$ cat src/rtl/keypad_scan_ctrl.sv
// 4x4 keypad scanner: one-hot row drive, synchronized column sampling, whole-matrix debounce and
// a valid/ready key-code output. Define KEYPAD_REPEAT_EN to add auto-repeat for a held single key.
module keypad_scan_ctrl #(
  parameter int unsigned SCAN_DIV  = 1_000_000,
  parameter int unsigned SETTLE    = 16,
  parameter int unsigned DEB_SCANS = 3,
  parameter int unsigned REP_DLY   = 50,
  parameter int unsigned REP_RATE  = 10
) (
  input  logic       clk,
  input  logic       rst_n,
  output logic [3:0] row,
  input  logic [3:0] key_col,
  output logic [3:0] key_code,
  output logic       key_valid,
  input  logic       key_ready,
  output logic       key_down,
  output logic       multi_key,
  output logic       overrun
);

  localparam int unsigned CntW = (SCAN_DIV > 1) ? $clog2(SCAN_DIV) : 1;

  typedef enum logic [0:0] {StScan, StEval} state_e;

  state_e            state;
  logic [3:0]        col_meta, col_sync;
  logic [CntW-1:0]   slot_cnt;
  logic [1:0]        row_idx;
  logic [15:0]       snap, prev, deb;
  logic [3:0]        stab_cnt;

  logic [3:0]        stab_nxt;
  logic [15:0]       deb_nxt;
  logic [4:0]        pop_nxt;
  logic [3:0]        code_nxt;
  logic              key_evt;

`ifdef KEYPAD_REPEAT_EN
  localparam int unsigned RepW = $clog2(REP_DLY + REP_RATE + 1);
  logic [RepW-1:0]   rep_cnt, rep_cnt_nxt;
  logic              rep_first, rep_first_nxt, rep_hit;
`else
  // Repeat timing parameters have no effect in this build.
  logic unused_rep_cfg;
  assign unused_rep_cfg = ^{32'(REP_DLY), 32'(REP_RATE)};
`endif

  always_comb begin
    if (snap == prev) begin
      stab_nxt = (stab_cnt >= 4'(DEB_SCANS)) ? 4'(DEB_SCANS) : stab_cnt + 4'd1;
    end else begin
      stab_nxt = 4'd1;
    end
    // prev takes snap on a mismatch, so snap is the accepted state in both cases.
    deb_nxt = (stab_nxt == 4'(DEB_SCANS)) ? snap : deb;

    pop_nxt  = '0;
    code_nxt = '0;
    for (int i = 0; i < 16; i++) begin
      pop_nxt = pop_nxt + 5'(deb_nxt[i]);
      if (deb_nxt[i]) code_nxt = 4'(i);
    end

`ifdef KEYPAD_REPEAT_EN
    rep_hit       = 1'b0;
    rep_cnt_nxt   = '0;
    rep_first_nxt = 1'b0;
    if ((deb_nxt == deb) && (pop_nxt == 5'd1)) begin
      rep_cnt_nxt   = rep_cnt + RepW'(1);
      rep_first_nxt = rep_first;
      if (rep_cnt_nxt == RepW'(rep_first ? REP_RATE : REP_DLY)) begin
        rep_hit       = 1'b1;
        rep_cnt_nxt   = '0;
        rep_first_nxt = 1'b1;
      end
    end
    key_evt = (state == StEval) && (((deb == '0) && (pop_nxt == 5'd1)) || rep_hit);
`else
    key_evt = (state == StEval) && (deb == '0) && (pop_nxt == 5'd1);
`endif
  end

  always_ff @(posedge clk or negedge rst_n) begin
    if (!rst_n) begin
      state     <= StScan;
      col_meta  <= '0;
      col_sync  <= '0;
      slot_cnt  <= '0;
      row_idx   <= '0;
      row       <= 4'h1;
      snap      <= '0;
      prev      <= '0;
      deb       <= '0;
      stab_cnt  <= '0;
      key_code  <= '0;
      key_valid <= 1'b0;
      key_down  <= 1'b0;
      multi_key <= 1'b0;
      overrun   <= 1'b0;
`ifdef KEYPAD_REPEAT_EN
      rep_cnt   <= '0;
      rep_first <= 1'b0;
`endif
    end else begin
      col_meta <= key_col;
      col_sync <= col_meta;

      if (slot_cnt == CntW'(SETTLE)) snap[4*row_idx +: 4] <= col_sync;

      if (slot_cnt == CntW'(SCAN_DIV - 1)) begin
        slot_cnt <= '0;
        row_idx  <= row_idx + 2'd1;
        row      <= {row[2:0], row[3]};
      end else begin
        slot_cnt <= slot_cnt + CntW'(1);
      end

      unique case (state)
        StScan: begin
          if ((slot_cnt == CntW'(SCAN_DIV - 1)) && (row_idx == 2'd3)) state <= StEval;
        end
        StEval: begin
          state     <= StScan;
          stab_cnt  <= stab_nxt;
          prev      <= snap;
          deb       <= deb_nxt;
          key_down  <= |deb_nxt;
          multi_key <= (pop_nxt >= 5'd2);
`ifdef KEYPAD_REPEAT_EN
          rep_cnt   <= rep_cnt_nxt;
          rep_first <= rep_first_nxt;
`endif
        end
        default: state <= StScan;
      endcase

      // An accept on the same edge frees the slot for a new code.
      if (key_evt) begin
        if (!key_valid || key_ready) begin
          key_code  <= code_nxt;
          key_valid <= 1'b1;
        end else begin
          overrun <= 1'b1;
        end
      end else if (key_valid && key_ready) begin
        key_valid <= 1'b0;
      end
    end
  end

endmodule

$ cat config.mk
export PLATFORM = ihp-sg13g2
export DESIGN_NAME = keypad_scan_ctrl
export DESIGN_NICKNAME = d
export VERILOG_FILES = /design/src/rtl/keypad_scan_ctrl.sv
export SDC_FILE = /design/constraint.sdc
export NUM_CORES = 1
export LEC_CHECK = 0
export BUFFER_PORTS_ARGS = -buffer_cell sg13g2_buf_2
export CAP_MARGIN = 5
export CORE_MARGIN = 22
export CORE_UTILIZATION = 45
export CTS_CLUSTER_DIAMETER = 50
export DETAILED_ROUTE_END_ITERATION = 10
export PLACE_DENSITY_LB_ADDON = 0.3
export SETUP_SLACK_MARGIN = 0.15
export SYNTH_ARGS = -nofsm -noshare
export SYNTH_HDL_FRONTEND = slang
export SYNTH_SLANG_ARGS = --single-unit
$ cat constraint.sdc
create_clock -name clk -period 2.57 [get_ports clk]
set_input_delay 0.257 -clock clk [delete_from_list [all_inputs] [get_ports clk]]
set_output_delay 0.257 -clock clk [all_outputs]
set_load 0.05 [all_outputs]
==> impl_metrics.py, run 1 <==
metrics = {
    "status": {
        "status": "finished, violations left",
        "violations": "max-fanout violations",
    },
    "worst_setup_path": {
        "max_stage_delay_ns": 0.28,
        "critical_path_required_ns": 2.75,
        "critical-path-top-delay-family": "simple AND/OR/NAND/NOR gates",
        "cpMaxStageDelayCell": "dfrbpq_1",
        "path_buf_inv": 1,
        "critical_path_arrival_ns": 2.48,
        "crit_fanout": 7,
        "startpoint_type": "flop",
        "rrSetupSlack_ns": 0.26,
        "critical_path_class": "reg2reg",
        "path_cells": "xor2_1, nor4_2, nand4_1, nor2_2, buf_1, mux2_1, xnor2_1, a221oi_1, nand4_1, nor3_2, mux2_1",
        "cp-end-kind": "flop",
    },
    "place": {
        "dpl.cell_count": 549,
        "gp_congestion": 0.521,
        "portBuffers": 18,
        "place_hpwl_um": 12800,
        "place_ws_ns": 0.239,
    },
    "routing": {
        "num_vias": 3867,
        "first_pass_iters": 4,
        "wl_metal2_um": 9010,
        "viasPerCell": 6.75,
        "drtIter0Drc": 216,
        "routed.top_layer": "Metal5",
        "route.detailed.drc": 0,
        "wl_um": 16400,
        "metal4WireLength_um": 633,
        "antenna_left": 0,
        "wl_metal3_um": 6760,
        "post_drt_wl_per_cell_um": 28.7,
    },
    "clock_tree": {
        "cts_buffers": 17,
        "htree_levels": 4,
        "clk_latency_ns": 0.29,
        "cts_buffer_depth": 2,
        "clock-root-buffer": "buf_8",
        "clkTransAtPathRegs_ns": 0.03,
        "cts_tree": "done",
        "clock_sinks": 93,
    },
    "worst_hold_path": {
        "hp-class": "in2reg",
    },
    "synth": {
        "synth_cell_type_count": 37,
        "avgSynthCellArea_um2": 18.0,
        "syn_inst": 539,
        "synth_fp_nets": 546,
        "ys_seq_area_share_pct": 46.9,
        "yosysWarnings": 1,
        "syn_area_um2": 9710,
        "ys_ff_latch": 93,
        "synth_ff_type": "dfrbpq_1",
    },
    "final_layout": {
        "final_layout_size_suffix_gt1_share_pct": 9.25,
        "finalNonFillerCells": 573,
        "antenna_cells": 0,
        "mostFrequentLayoutCells": "93 x dfrbpq_1, 48 x mux2_1, 42 x nand2_1, 42 x o21ai_1, 39 x buf_1",
        "final_nets": 579,
        "regArea_um2": 4560,
        "multi_input_area_um2": 4350,
        "n_fill_cell": 1206,
        "syn_to_final_growth_pct": 5.76,
        "final_common_cell": "dfrbpq_1",
    },
    "die": {
        "ios": 19,
        "start_util_pct": 46.2,
        "row_count": 38,
        "tap_cells": 0,
        "dieArea_um2": 36400,
        "coreArea_um2": 21000,
        "die_y_um": 191,
        "die_w_um": 191,
    },
    "pwr": {
        "intPower_uw": 2910,
        "worst_ir_drop_vdd_v": 0.00746,
        "sequentialPowerShare_pct": 58.1,
        "powerDensity_nw_per_um2": 329,
        "p_leak_uw": 0.732,
        "swShare_pct": 13.9,
        "p_switching_uw": 469,
        "p_comb_share_pct": 1.6,
        "clockPowerShare_pct": 40.3,
    },
    "sta": {
        "max_freq_ghz": 0.434,
        "rsz0062_at_grt": "false",
        "min_period_over_period_pct": 89.7,
        "setup_viol": 0,
        "setup_ws_ns": 0.264,
        "finalSetupTns_ns": 0,
        "relSlewSlack_pct": 73.1,
        "hold_viol_final": 0,
        "worst_pin_slew_ns": 0.675,
        "slew_violations": 0,
        "finalClockSkew_ns": 0.0104,
        "period_minus_slack_ns": 2.31,
        "drv_fanout": 1,
    },
    "global_route": {
        "antenna_found_initial": 0,
        "grt_pass1_vias": 3915,
        "grt_start_max_net_pins": 17,
        "track_usage_pct": 6.19,
        "grt_pass1_wl_um": 26000,
        "grt.overflow.total": 0,
    },
    "flow_run": {
        "drv_cap": 0,
    },
}
-- path summary, 6_finish.rpt --
kind / cells past startpoint / to / startpoint
worst max register to register: 11 / key_code[0] / snap[4]
worst min-delay path: 1 / col_meta[2] / key_col[2]
max in group asynchronous: 4 / deb[14] / rst_n
worst min register to register: 0 / col_sync[3] / col_meta[3]
worst max-delay path: 11 / key_code[0] / snap[4]
min in group asynchronous: 1 / row[3] / rst_n
-- metrics by stage --
step	util [%]	instance area [um2]	total power (uW)	hold slack, ns
finish	48.8	10300	3380	0.0512
global route	48.8	10300	3450	0.0239
CTS	48.7	10200	3390	0.0352
detailed placement	45.0	9470	2030	0.186
global placement	45.0	9470	2030	0.185
floorplan	-	9710	2000	0.184
-- power groups by stage --
stage | logic [uW] | clock network, uW | registers, uW
after floorplan | 28.7 | 0 | 1980
after global placement | 51.8 | 0 | 1980
after detailed placement | 52.7 | 0 | 1980
after CTS | 53.0 | 1380 | 1960
after global routing | 58.1 | 1430 | 1960
final | 52.7 | 1360 | 1960
-- final cells by class --
| type | count | area share, % |
|---|---|---|
| flip-flops and latches | 93 | 44.4 |
| clock inverters | 3 | 0.159 |
| clock buffers | 17 | 7.30 |
| repair buffers | 58 | 4.44 |
| inverters | 26 | 1.38 |
| multi-input cells | 376 | 42.4 |
-- Yosys cell counts, types with 4 or more instances --
master | n | share of area (%)
dfrbpq_1 | 93 | 47
mux2_1 | 48 | 9.0
nand2_1 | 42 | 3.1
o21ai_1 | 42 | 3.9
xnor2_1 | 37 | 5.5
nor2_1 | 34 | 2.5
xor2_1 | 27 | 4.0
a21oi_1 | 26 | 2.4
inv_1 | 26 | 1.5
nand3_1 | 20 | 1.9
buf_1 | 17 | 1.3
nor3_1 | 15 | 1.4
a21o_1 | 13 | 1.7
buf_8 | 12 | 2.9
buf_2 | 10 | 0.93
nor4_1 | 10 | 1.1
and4_1 | 6 | 0.90
nand2b_1 | 6 | 0.56
a221oi_1 | 5 | 0.75
and2_1 | 5 | 0.47
mux2_2 | 4 | 0.82
nand4_1 | 4 | 0.45
nor2b_1 | 4 | 0.37
nor4_2 | 4 | 0.90
or2_1 | 4 | 0.37
-- worst register-to-register path, delay by kind of cell, from the launching register on --
kind	cells	stage delay, ns
muxes	2	0.36
and+or+nand+nor	5	1.05
DFF	1	0.28
buffers and inverters	1	0.12
AOI/OAI and AO/OA	1	0.16
xor gates and xnor gates	2	0.23
-- per-layer routing --
metal | vias up | GRT usage (%)
Metal1 | 1978 | -
Metal3 | 102 | 9.22
Metal5 | - | 0
Metal4 | 4 | 0.296
Metal2 | 1783 | 16.1
-- cells by family (layout without fill, tap and decap cells) --
kind of cell	Yosys count	after routing	share of synthesized area (%)
buffers and inverters	70	104	8.28
DFF	93	93	46.9
muxes	52	52	9.79
xor gates and xnor gates	64	64	9.57
and+or+nand+nor	171	171	16.3
AOI/OAI and AO/OA	89	89	9.14
-- timing repair --
item | in CTS | in global routing
endpoints found under the setup margin | 0 | 4
hold buffers | 0 | 0
setup buffers | 0 | 4
gates resized for setup | 0 | 1
-- flip-flops by register name (all words and copies together), names as in the netlist --
name	count
col_sync	4
row_idx	2
multi_key	1
stab_cnt	2
key_valid	1
slot_cnt	20
key_down	1
snap	16
key_code	4
overrun	1
prev	16
deb	16
row	4
state	1
col_meta	4
No activity file was read; power rests on OpenSTA's default activity.
==> run 2, diff against run 1 <==
--- a/config.mk
+++ b/config.mk
@@ -8,7 +8,7 @@
 export BUFFER_PORTS_ARGS = -buffer_cell sg13g2_buf_2
 export CAP_MARGIN = 5
 export CORE_MARGIN = 22
-export CORE_UTILIZATION = 45
+export CORE_UTILIZATION = 30
 export CTS_CLUSTER_DIAMETER = 50
 export DETAILED_ROUTE_END_ITERATION = 10
 export PLACE_DENSITY_LB_ADDON = 0.3
==> constraint.sdc (replaced) <==
create_clock -name clk -period 2.57 [get_ports clk]
set_input_delay 0.1285 -clock clk [delete_from_list [all_inputs] [get_ports clk]]
set_output_delay 0.1285 -clock clk [all_outputs]
set_load 0.05 [all_outputs]
==> impl_metrics.py, run 2 (synthesis gave the netlist of run 1 again) <==
metrics = {
    "status": {
        "status": "finished, violations left",
        "violations": "max-fanout violations",
    },
    "die": {
        "dieArea_um2": 50100,
        "ios": 19,
        "die_w_um": 224,
        "row_count": 47,
        "start_util_pct": 30.4,
        "tap_cells": 0,
        "die_y_um": 224,
        "coreArea_um2": 31900,
    },
    "place": {
        "portBuffers": 18,
        "gp_congestion": 0.484,
        "place_ws_ns": 0.261,
        "place_area_um2": 9490,
        "place_hpwl_um": 13500,
    },
    "global_route": {
        "antenna_found_initial": 0,
        "track_usage_pct": 4.71,
        "grt_pass1_vias": 4082,
        "grt.overflow.total": 0,
        "grt_pass1_wl_um": 27500,
        "grt_start_max_net_pins": 17,
    },
    "worst_setup_path": {
        "cp-end-kind": "flop",
        "reg2reg_from": "snap[1]",
        "critPathLaunch": "snap[1]",
        "startpoint_type": "flop",
        "critical_path_required_ns": 2.74,
        "rrSetupSlack_ns": 0.35,
        "crit_fanout": 8,
        "critical_path_class": "reg2reg",
        "critical_path_arrival_ns": 2.40,
    },
    "final_layout": {
        "final_layout_size_suffix_gt1_share_pct": 9.34,
        "utilization_pct": 32.4,
        "design_area_um2": 10300,
        "antenna_cells": 0,
        "n_fill_cell": 2082,
        "top_register": "slot_cnt",
        "final_nets": 584,
        "final_common_cell": "dfrbpq_1",
        "mostFrequentLayoutCells": "93 x dfrbpq_1, 48 x mux2_1, 42 x nand2_1, 42 x o21ai_1, 39 x buf_1",
        "syn_to_final_growth_pct": 6.52,
        "largest_reg_flops": 20,
    },
    "pwr": {
        "p_switching_uw": 486,
        "swShare_pct": 14.3,
        "intPower_uw": 2910,
        "clockPowerShare_pct": 40.5,
        "p_leak_uw": 1.40,
        "worst_ir_drop_vdd_v": 0.00528,
        "sequentialPowerShare_pct": 57.7,
        "powerDensity_nw_per_um2": 329,
        "p_comb_share_pct": 1.8,
    },
    "sta": {
        "worst_pin_slew_ns": 0.652,
        "rsz0062_at_grt": "false",
        "setup_viol": 0,
        "drv_fanout": 1,
        "slew_violations": 0,
        "hold_viol_final": 0,
        "period_minus_slack_ns": 2.22,
        "min_period_over_period_pct": 86.5,
        "finalSetupTns_ns": 0,
        "finalClockSkew_ns": 0.00402,
        "setup_ws_ns": 0.348,
        "max_freq_ghz": 0.450,
        "relSlewSlack_pct": 74.0,
    },
    "routing": {
        "antenna_left": 0,
        "drtIter0Drc": 153,
        "post_drt_wl_per_cell_um": 29.5,
        "first_pass_iters": 4,
        "wl_um": 17000,
        "num_vias": 3870,
        "viasPerCell": 6.70,
        "route.detailed.drc": 0,
    },
    "clock_tree": {
        "clkTransAtPathRegs_ns": 0.03,
        "clock-root-buffer": "buf_8",
        "htree_levels": 4,
        "cts_buffers": 17,
        "clock_sinks": 93,
        "cts_buffer_depth": 2,
        "cts_tree": "done",
        "clk_latency_ns": 0.29,
    },
    "flow_run": {
        "drv_cap": 0,
    },
    "worst_hold_path": {
        "hp-start": "key_ready",
        "hp-class": "in2reg",
    },
}
-- run 2: timing repair --
action,CTS,global route
endpoints found under the hold margin,4,0
setup buffers,0,3
hold buffers,4,0
endpoints found under the setup margin,0,4
resized for setup,0,0
-- run 2: power by group through the flow --
| stage | sequential, uW | clock (uW) | combinational (uW) |
|---|---|---|---|
| 3_5_place_dp | 1980 | 0 | 55.9 |
| 4_1_cts | 1960 | 1400 | 59.9 |
| 5_1_grt | 1960 | 1460 | 67.1 |
| 6_report | 1960 | 1380 | 60.3 |
| 2_1_floorplan | 1980 | 0 | 28.7 |
| 3_3_place_gp | 1980 | 0 | 55.0 |
-- run 2: final timing paths --
check / end / cells after the start
hold reg to reg: col_sync[2] / 0
min in group asynchronous: slot_cnt[15] / 2
hold / removal: key_valid / 3
setup / recovery: key_code[2] / 13
setup reg to reg: key_code[2] / 13
max in group asynchronous: deb[1] / 4
-- run 2: worst max-delay path, stage by stage (launching register included) --
cell	delay, ns
dfrbpq_1	0.20
buf_1	0.19
xnor2_1	0.14
xnor2_1	0.21
buf_2	0.14
o21ai_1	0.09
and4_1	0.12
a21oi_1	0.13
o21ai_1	0.16
nand3b_1	0.08
nand4_1	0.12
buf_2	0.12
nor3_2	0.20
mux2_1	0.21
-- run 2: area by class of cell --
class                      instances  area [um2]  share of cell area (%)
inverter                          26         142                    1.37
sequential                        93        4560                    44.1
clock buffer                      17         749                    7.25
multi-input combinational        376        4350                    42.1
timing repair buffer              63         530                    5.12
clock inverter                     3        16.3                   0.158
-- run 2: metrics by stage --
stage | hold WS, ns | cells | power (uW)
final | 0.0872 | 578 | 3400
after global routing | 0.0754 | 578 | 3490
after CTS | 0.0721 | 575 | 3420
after detailed placement | 0.184 | 551 | 2030
after global placement | 0.186 | 551 | 2030
after floorplan | 0.161 | 539 | 2000
-- run 2: per-layer routing --
metal / routed length, um / vias to the layer above / global-route usage (%)
Metal1: - / 1985 / -
Metal2: 9000 / 1804 / 11.5
Metal3: 7550 / 81 / 7.66
Metal4: 487 / 0 / 0.148
Metal5: 0 / - / 0
==> run 3, diff against run 2 <==
--- a/config.mk
+++ b/config.mk
@@ -7,12 +7,13 @@
 export LEC_CHECK = 0
 export BUFFER_PORTS_ARGS = -buffer_cell sg13g2_buf_2
 export CAP_MARGIN = 5
-export CORE_MARGIN = 22
+export CORE_MARGIN = 18
 export CORE_UTILIZATION = 30
-export CTS_CLUSTER_DIAMETER = 50
+export CTS_CLUSTER_DIAMETER = 80
 export DETAILED_ROUTE_END_ITERATION = 10
 export PLACE_DENSITY_LB_ADDON = 0.3
 export SETUP_SLACK_MARGIN = 0.15
+export SLEW_MARGIN = 15
 export SYNTH_ARGS = -nofsm -noshare
 export SYNTH_HDL_FRONTEND = slang
 export SYNTH_SLANG_ARGS = --single-unit
==> impl_metrics.py, run 3 (synthesis gave the netlist of run 1 again) <==
metrics = {
    "routing": {
        "wl_metal3_um": 7870,
        "num_vias": 3837,
        "wl_metal2_um": 8410,
        "post_drt_wl_per_cell_um": 28.8,
        "first_pass_iters": 4,
        "antenna_left": 0,
        "route.detailed.drc": 0,
        "metal4WireLength_um": 370,
        "drtIter0Drc": 149,
        "viasPerCell": 6.63,
        "wl_um": 16700,
    },
    "worst_setup_path": {
        "critical_path_arrival_ns": 2.43,
        "reg2reg_to": "key_code[1]",
        "cp-end-kind": "flop",
        "cp.depth": 11,
        "max_stage_delay_ns": 0.28,
        "critPathLaunch": "snap[15]",
        "critical-path-top-delay-family": "simple AND/OR/NAND/NOR gates",
        "critical_path_class": "reg2reg",
        "path_cells": "xor2_1, nor4_2, and4_1, nand2_2, buf_1, mux2_1, nand3b_1, nand3b_1, nand4_1, nor3_2, mux2_1",
        "cpMaxStageDelayCell": "dfrbpq_1",
        "rrSetupSlack_ns": 0.32,
        "reg2reg_from": "snap[15]",
        "critical_path_required_ns": 2.75,
        "startpoint_type": "flop",
        "crit_fanout": 8,
        "critPathCapture": "key_code[1]",
        "path_buf_inv": 1,
        "reg2reg_depth": 11,
    },
    "die": {
        "row_count": 47,
        "tap_cells": 0,
        "coreArea_um2": 31900,
        "die_w_um": 216,
        "die_y_um": 216,
        "start_util_pct": 30.4,
        "dieArea_um2": 46600,
        "ios": 19,
    },
    "global_route": {
        "track_usage_pct": 5.03,
        "grt_pass1_vias": 4039,
        "grt_start_max_net_pins": 17,
        "grt.overflow.total": 0,
        "antenna_found_initial": 0,
        "grt_pass1_wl_um": 26900,
    },
    "sta": {
        "period_minus_slack_ns": 2.25,
        "relSlewSlack_pct": 77.7,
        "max_freq_ghz": 0.445,
        "hold_viol_final": 0,
        "setup_viol": 0,
        "finalClockSkew_ns": 0.00985,
        "slew_violations": 0,
        "worst_pin_slew_ns": 0.560,
        "finalSetupTns_ns": 0,
        "drv_fanout": 1,
        "rsz0062_at_grt": "false",
        "min_period_over_period_pct": 87.5,
    },
    "status": {
        "violations": "max-fanout violations",
        "status": "finished, violations left",
    },
    "pwr": {
        "finalPower_uw": 3400,
        "p_leak_uw": 1.40,
        "powerDensity_nw_per_um2": 329,
        "worst_ir_drop_vdd_v": 0.00759,
    },
    "clock_tree": {
        "cts_tree": "done",
        "clk_latency_ns": 0.30,
        "clock-root-buffer": "buf_8",
        "clkTransAtPathRegs_ns": 0.03,
        "cts_buffer_depth": 2,
        "cts_buffers": 17,
        "postCtsSetupRepairBufs": 0,
        "clock_sinks": 93,
        "htree_levels": 4,
        "postCtsResizedCells": 0,
    },
    "final_layout": {
        "top_register": "slot_cnt",
        "mostFrequentLayoutCells": "93 x dfrbpq_1, 48 x mux2_1, 42 x nand2_1, 42 x o21ai_1, 42 x buf_1",
        "antenna_cells": 0,
        "final_common_cell": "dfrbpq_1",
        "syn_to_final_growth_pct": 6.56,
        "design_area_um2": 10300,
        "largest_reg_flops": 20,
        "final_layout_size_suffix_gt1_share_pct": 8.98,
        "n_fill_cell": 2066,
        "final_nets": 585,
    },
    "worst_hold_path": {
        "hp-class": "in2async",
    },
    "flow_run": {
        "drv_cap": 0,
    },
    "place": {
        "gp_congestion": 0.493,
        "portBuffers": 18,
        "place_hpwl_um": 12900,
        "place_area_um2": 9510,
    },
}
==> run 3: cell type report <==
type / count / area [um2] / area share (%)
clock inverters: 3 / 16.3 / 0.158
flip-flops and latches: 93 / 4560 / 44.0
clock buffers: 17 / 749 / 7.24
multi-input cells: 376 / 4350 / 42.0
repair buffers: 64 / 533 / 5.16
inverters: 26 / 142 / 1.37
==> run 3: metal layers <==
layer / vias up / track usage [%] / part of all wire (%)
Metal2: 1783 / 11.7 / 50
Metal4: 0 / 0.0855 / 2.2
Metal5: - / 0 / 0
Metal3: 67 / 8.63 / 47
Metal1: 1987 / - / -
==> run 3: how the worst min path moves through the flow <==
stage / slack (ns) / cells past startpoint / endpoint / startpoint
after floorplan: 0.16 / 0 / col_meta[0] / key_col[0]
after global placement: 0.19 / 0 / col_sync[2] / col_meta[2]
after detailed placement: 0.18 / 0 / col_sync[2] / col_meta[2]
after CTS: 0.009 / 1 / slot_cnt[10] / rst_n
after global routing: 0.003 / 1 / slot_cnt[10] / rst_n
final: 0.02 / 1 / slot_cnt[10] / rst_n
==> run 3: report_power, final <==
part	switching (uW)	internal, uW	total, uW
registers	4.52	1950	1960
logic	39.2	21.5	60.7
clock network	445	935	1380
==> run 3: per-stage QoR <==
step           instances  utilization [%]  setup WS (ns)  hold WS (ns)
3_3_place_gp         555             29.8          0.391         0.186
5_1_grt              579             32.4          0.169       0.00255
4_1_cts              579             32.4          0.319       0.00853
6_report             579             32.4          0.321        0.0205
2_1_floorplan        539                -          0.519         0.161
3_5_place_dp         555             29.8          0.323         0.184
==> run 3: what timing repair did <==
| action | CTS | global route |
|---|---|---|
| hold endpoints to repair | 4 | 0 |
| setup endpoints to repair | 0 | 1 |
| hold buffers | 4 | 0 |
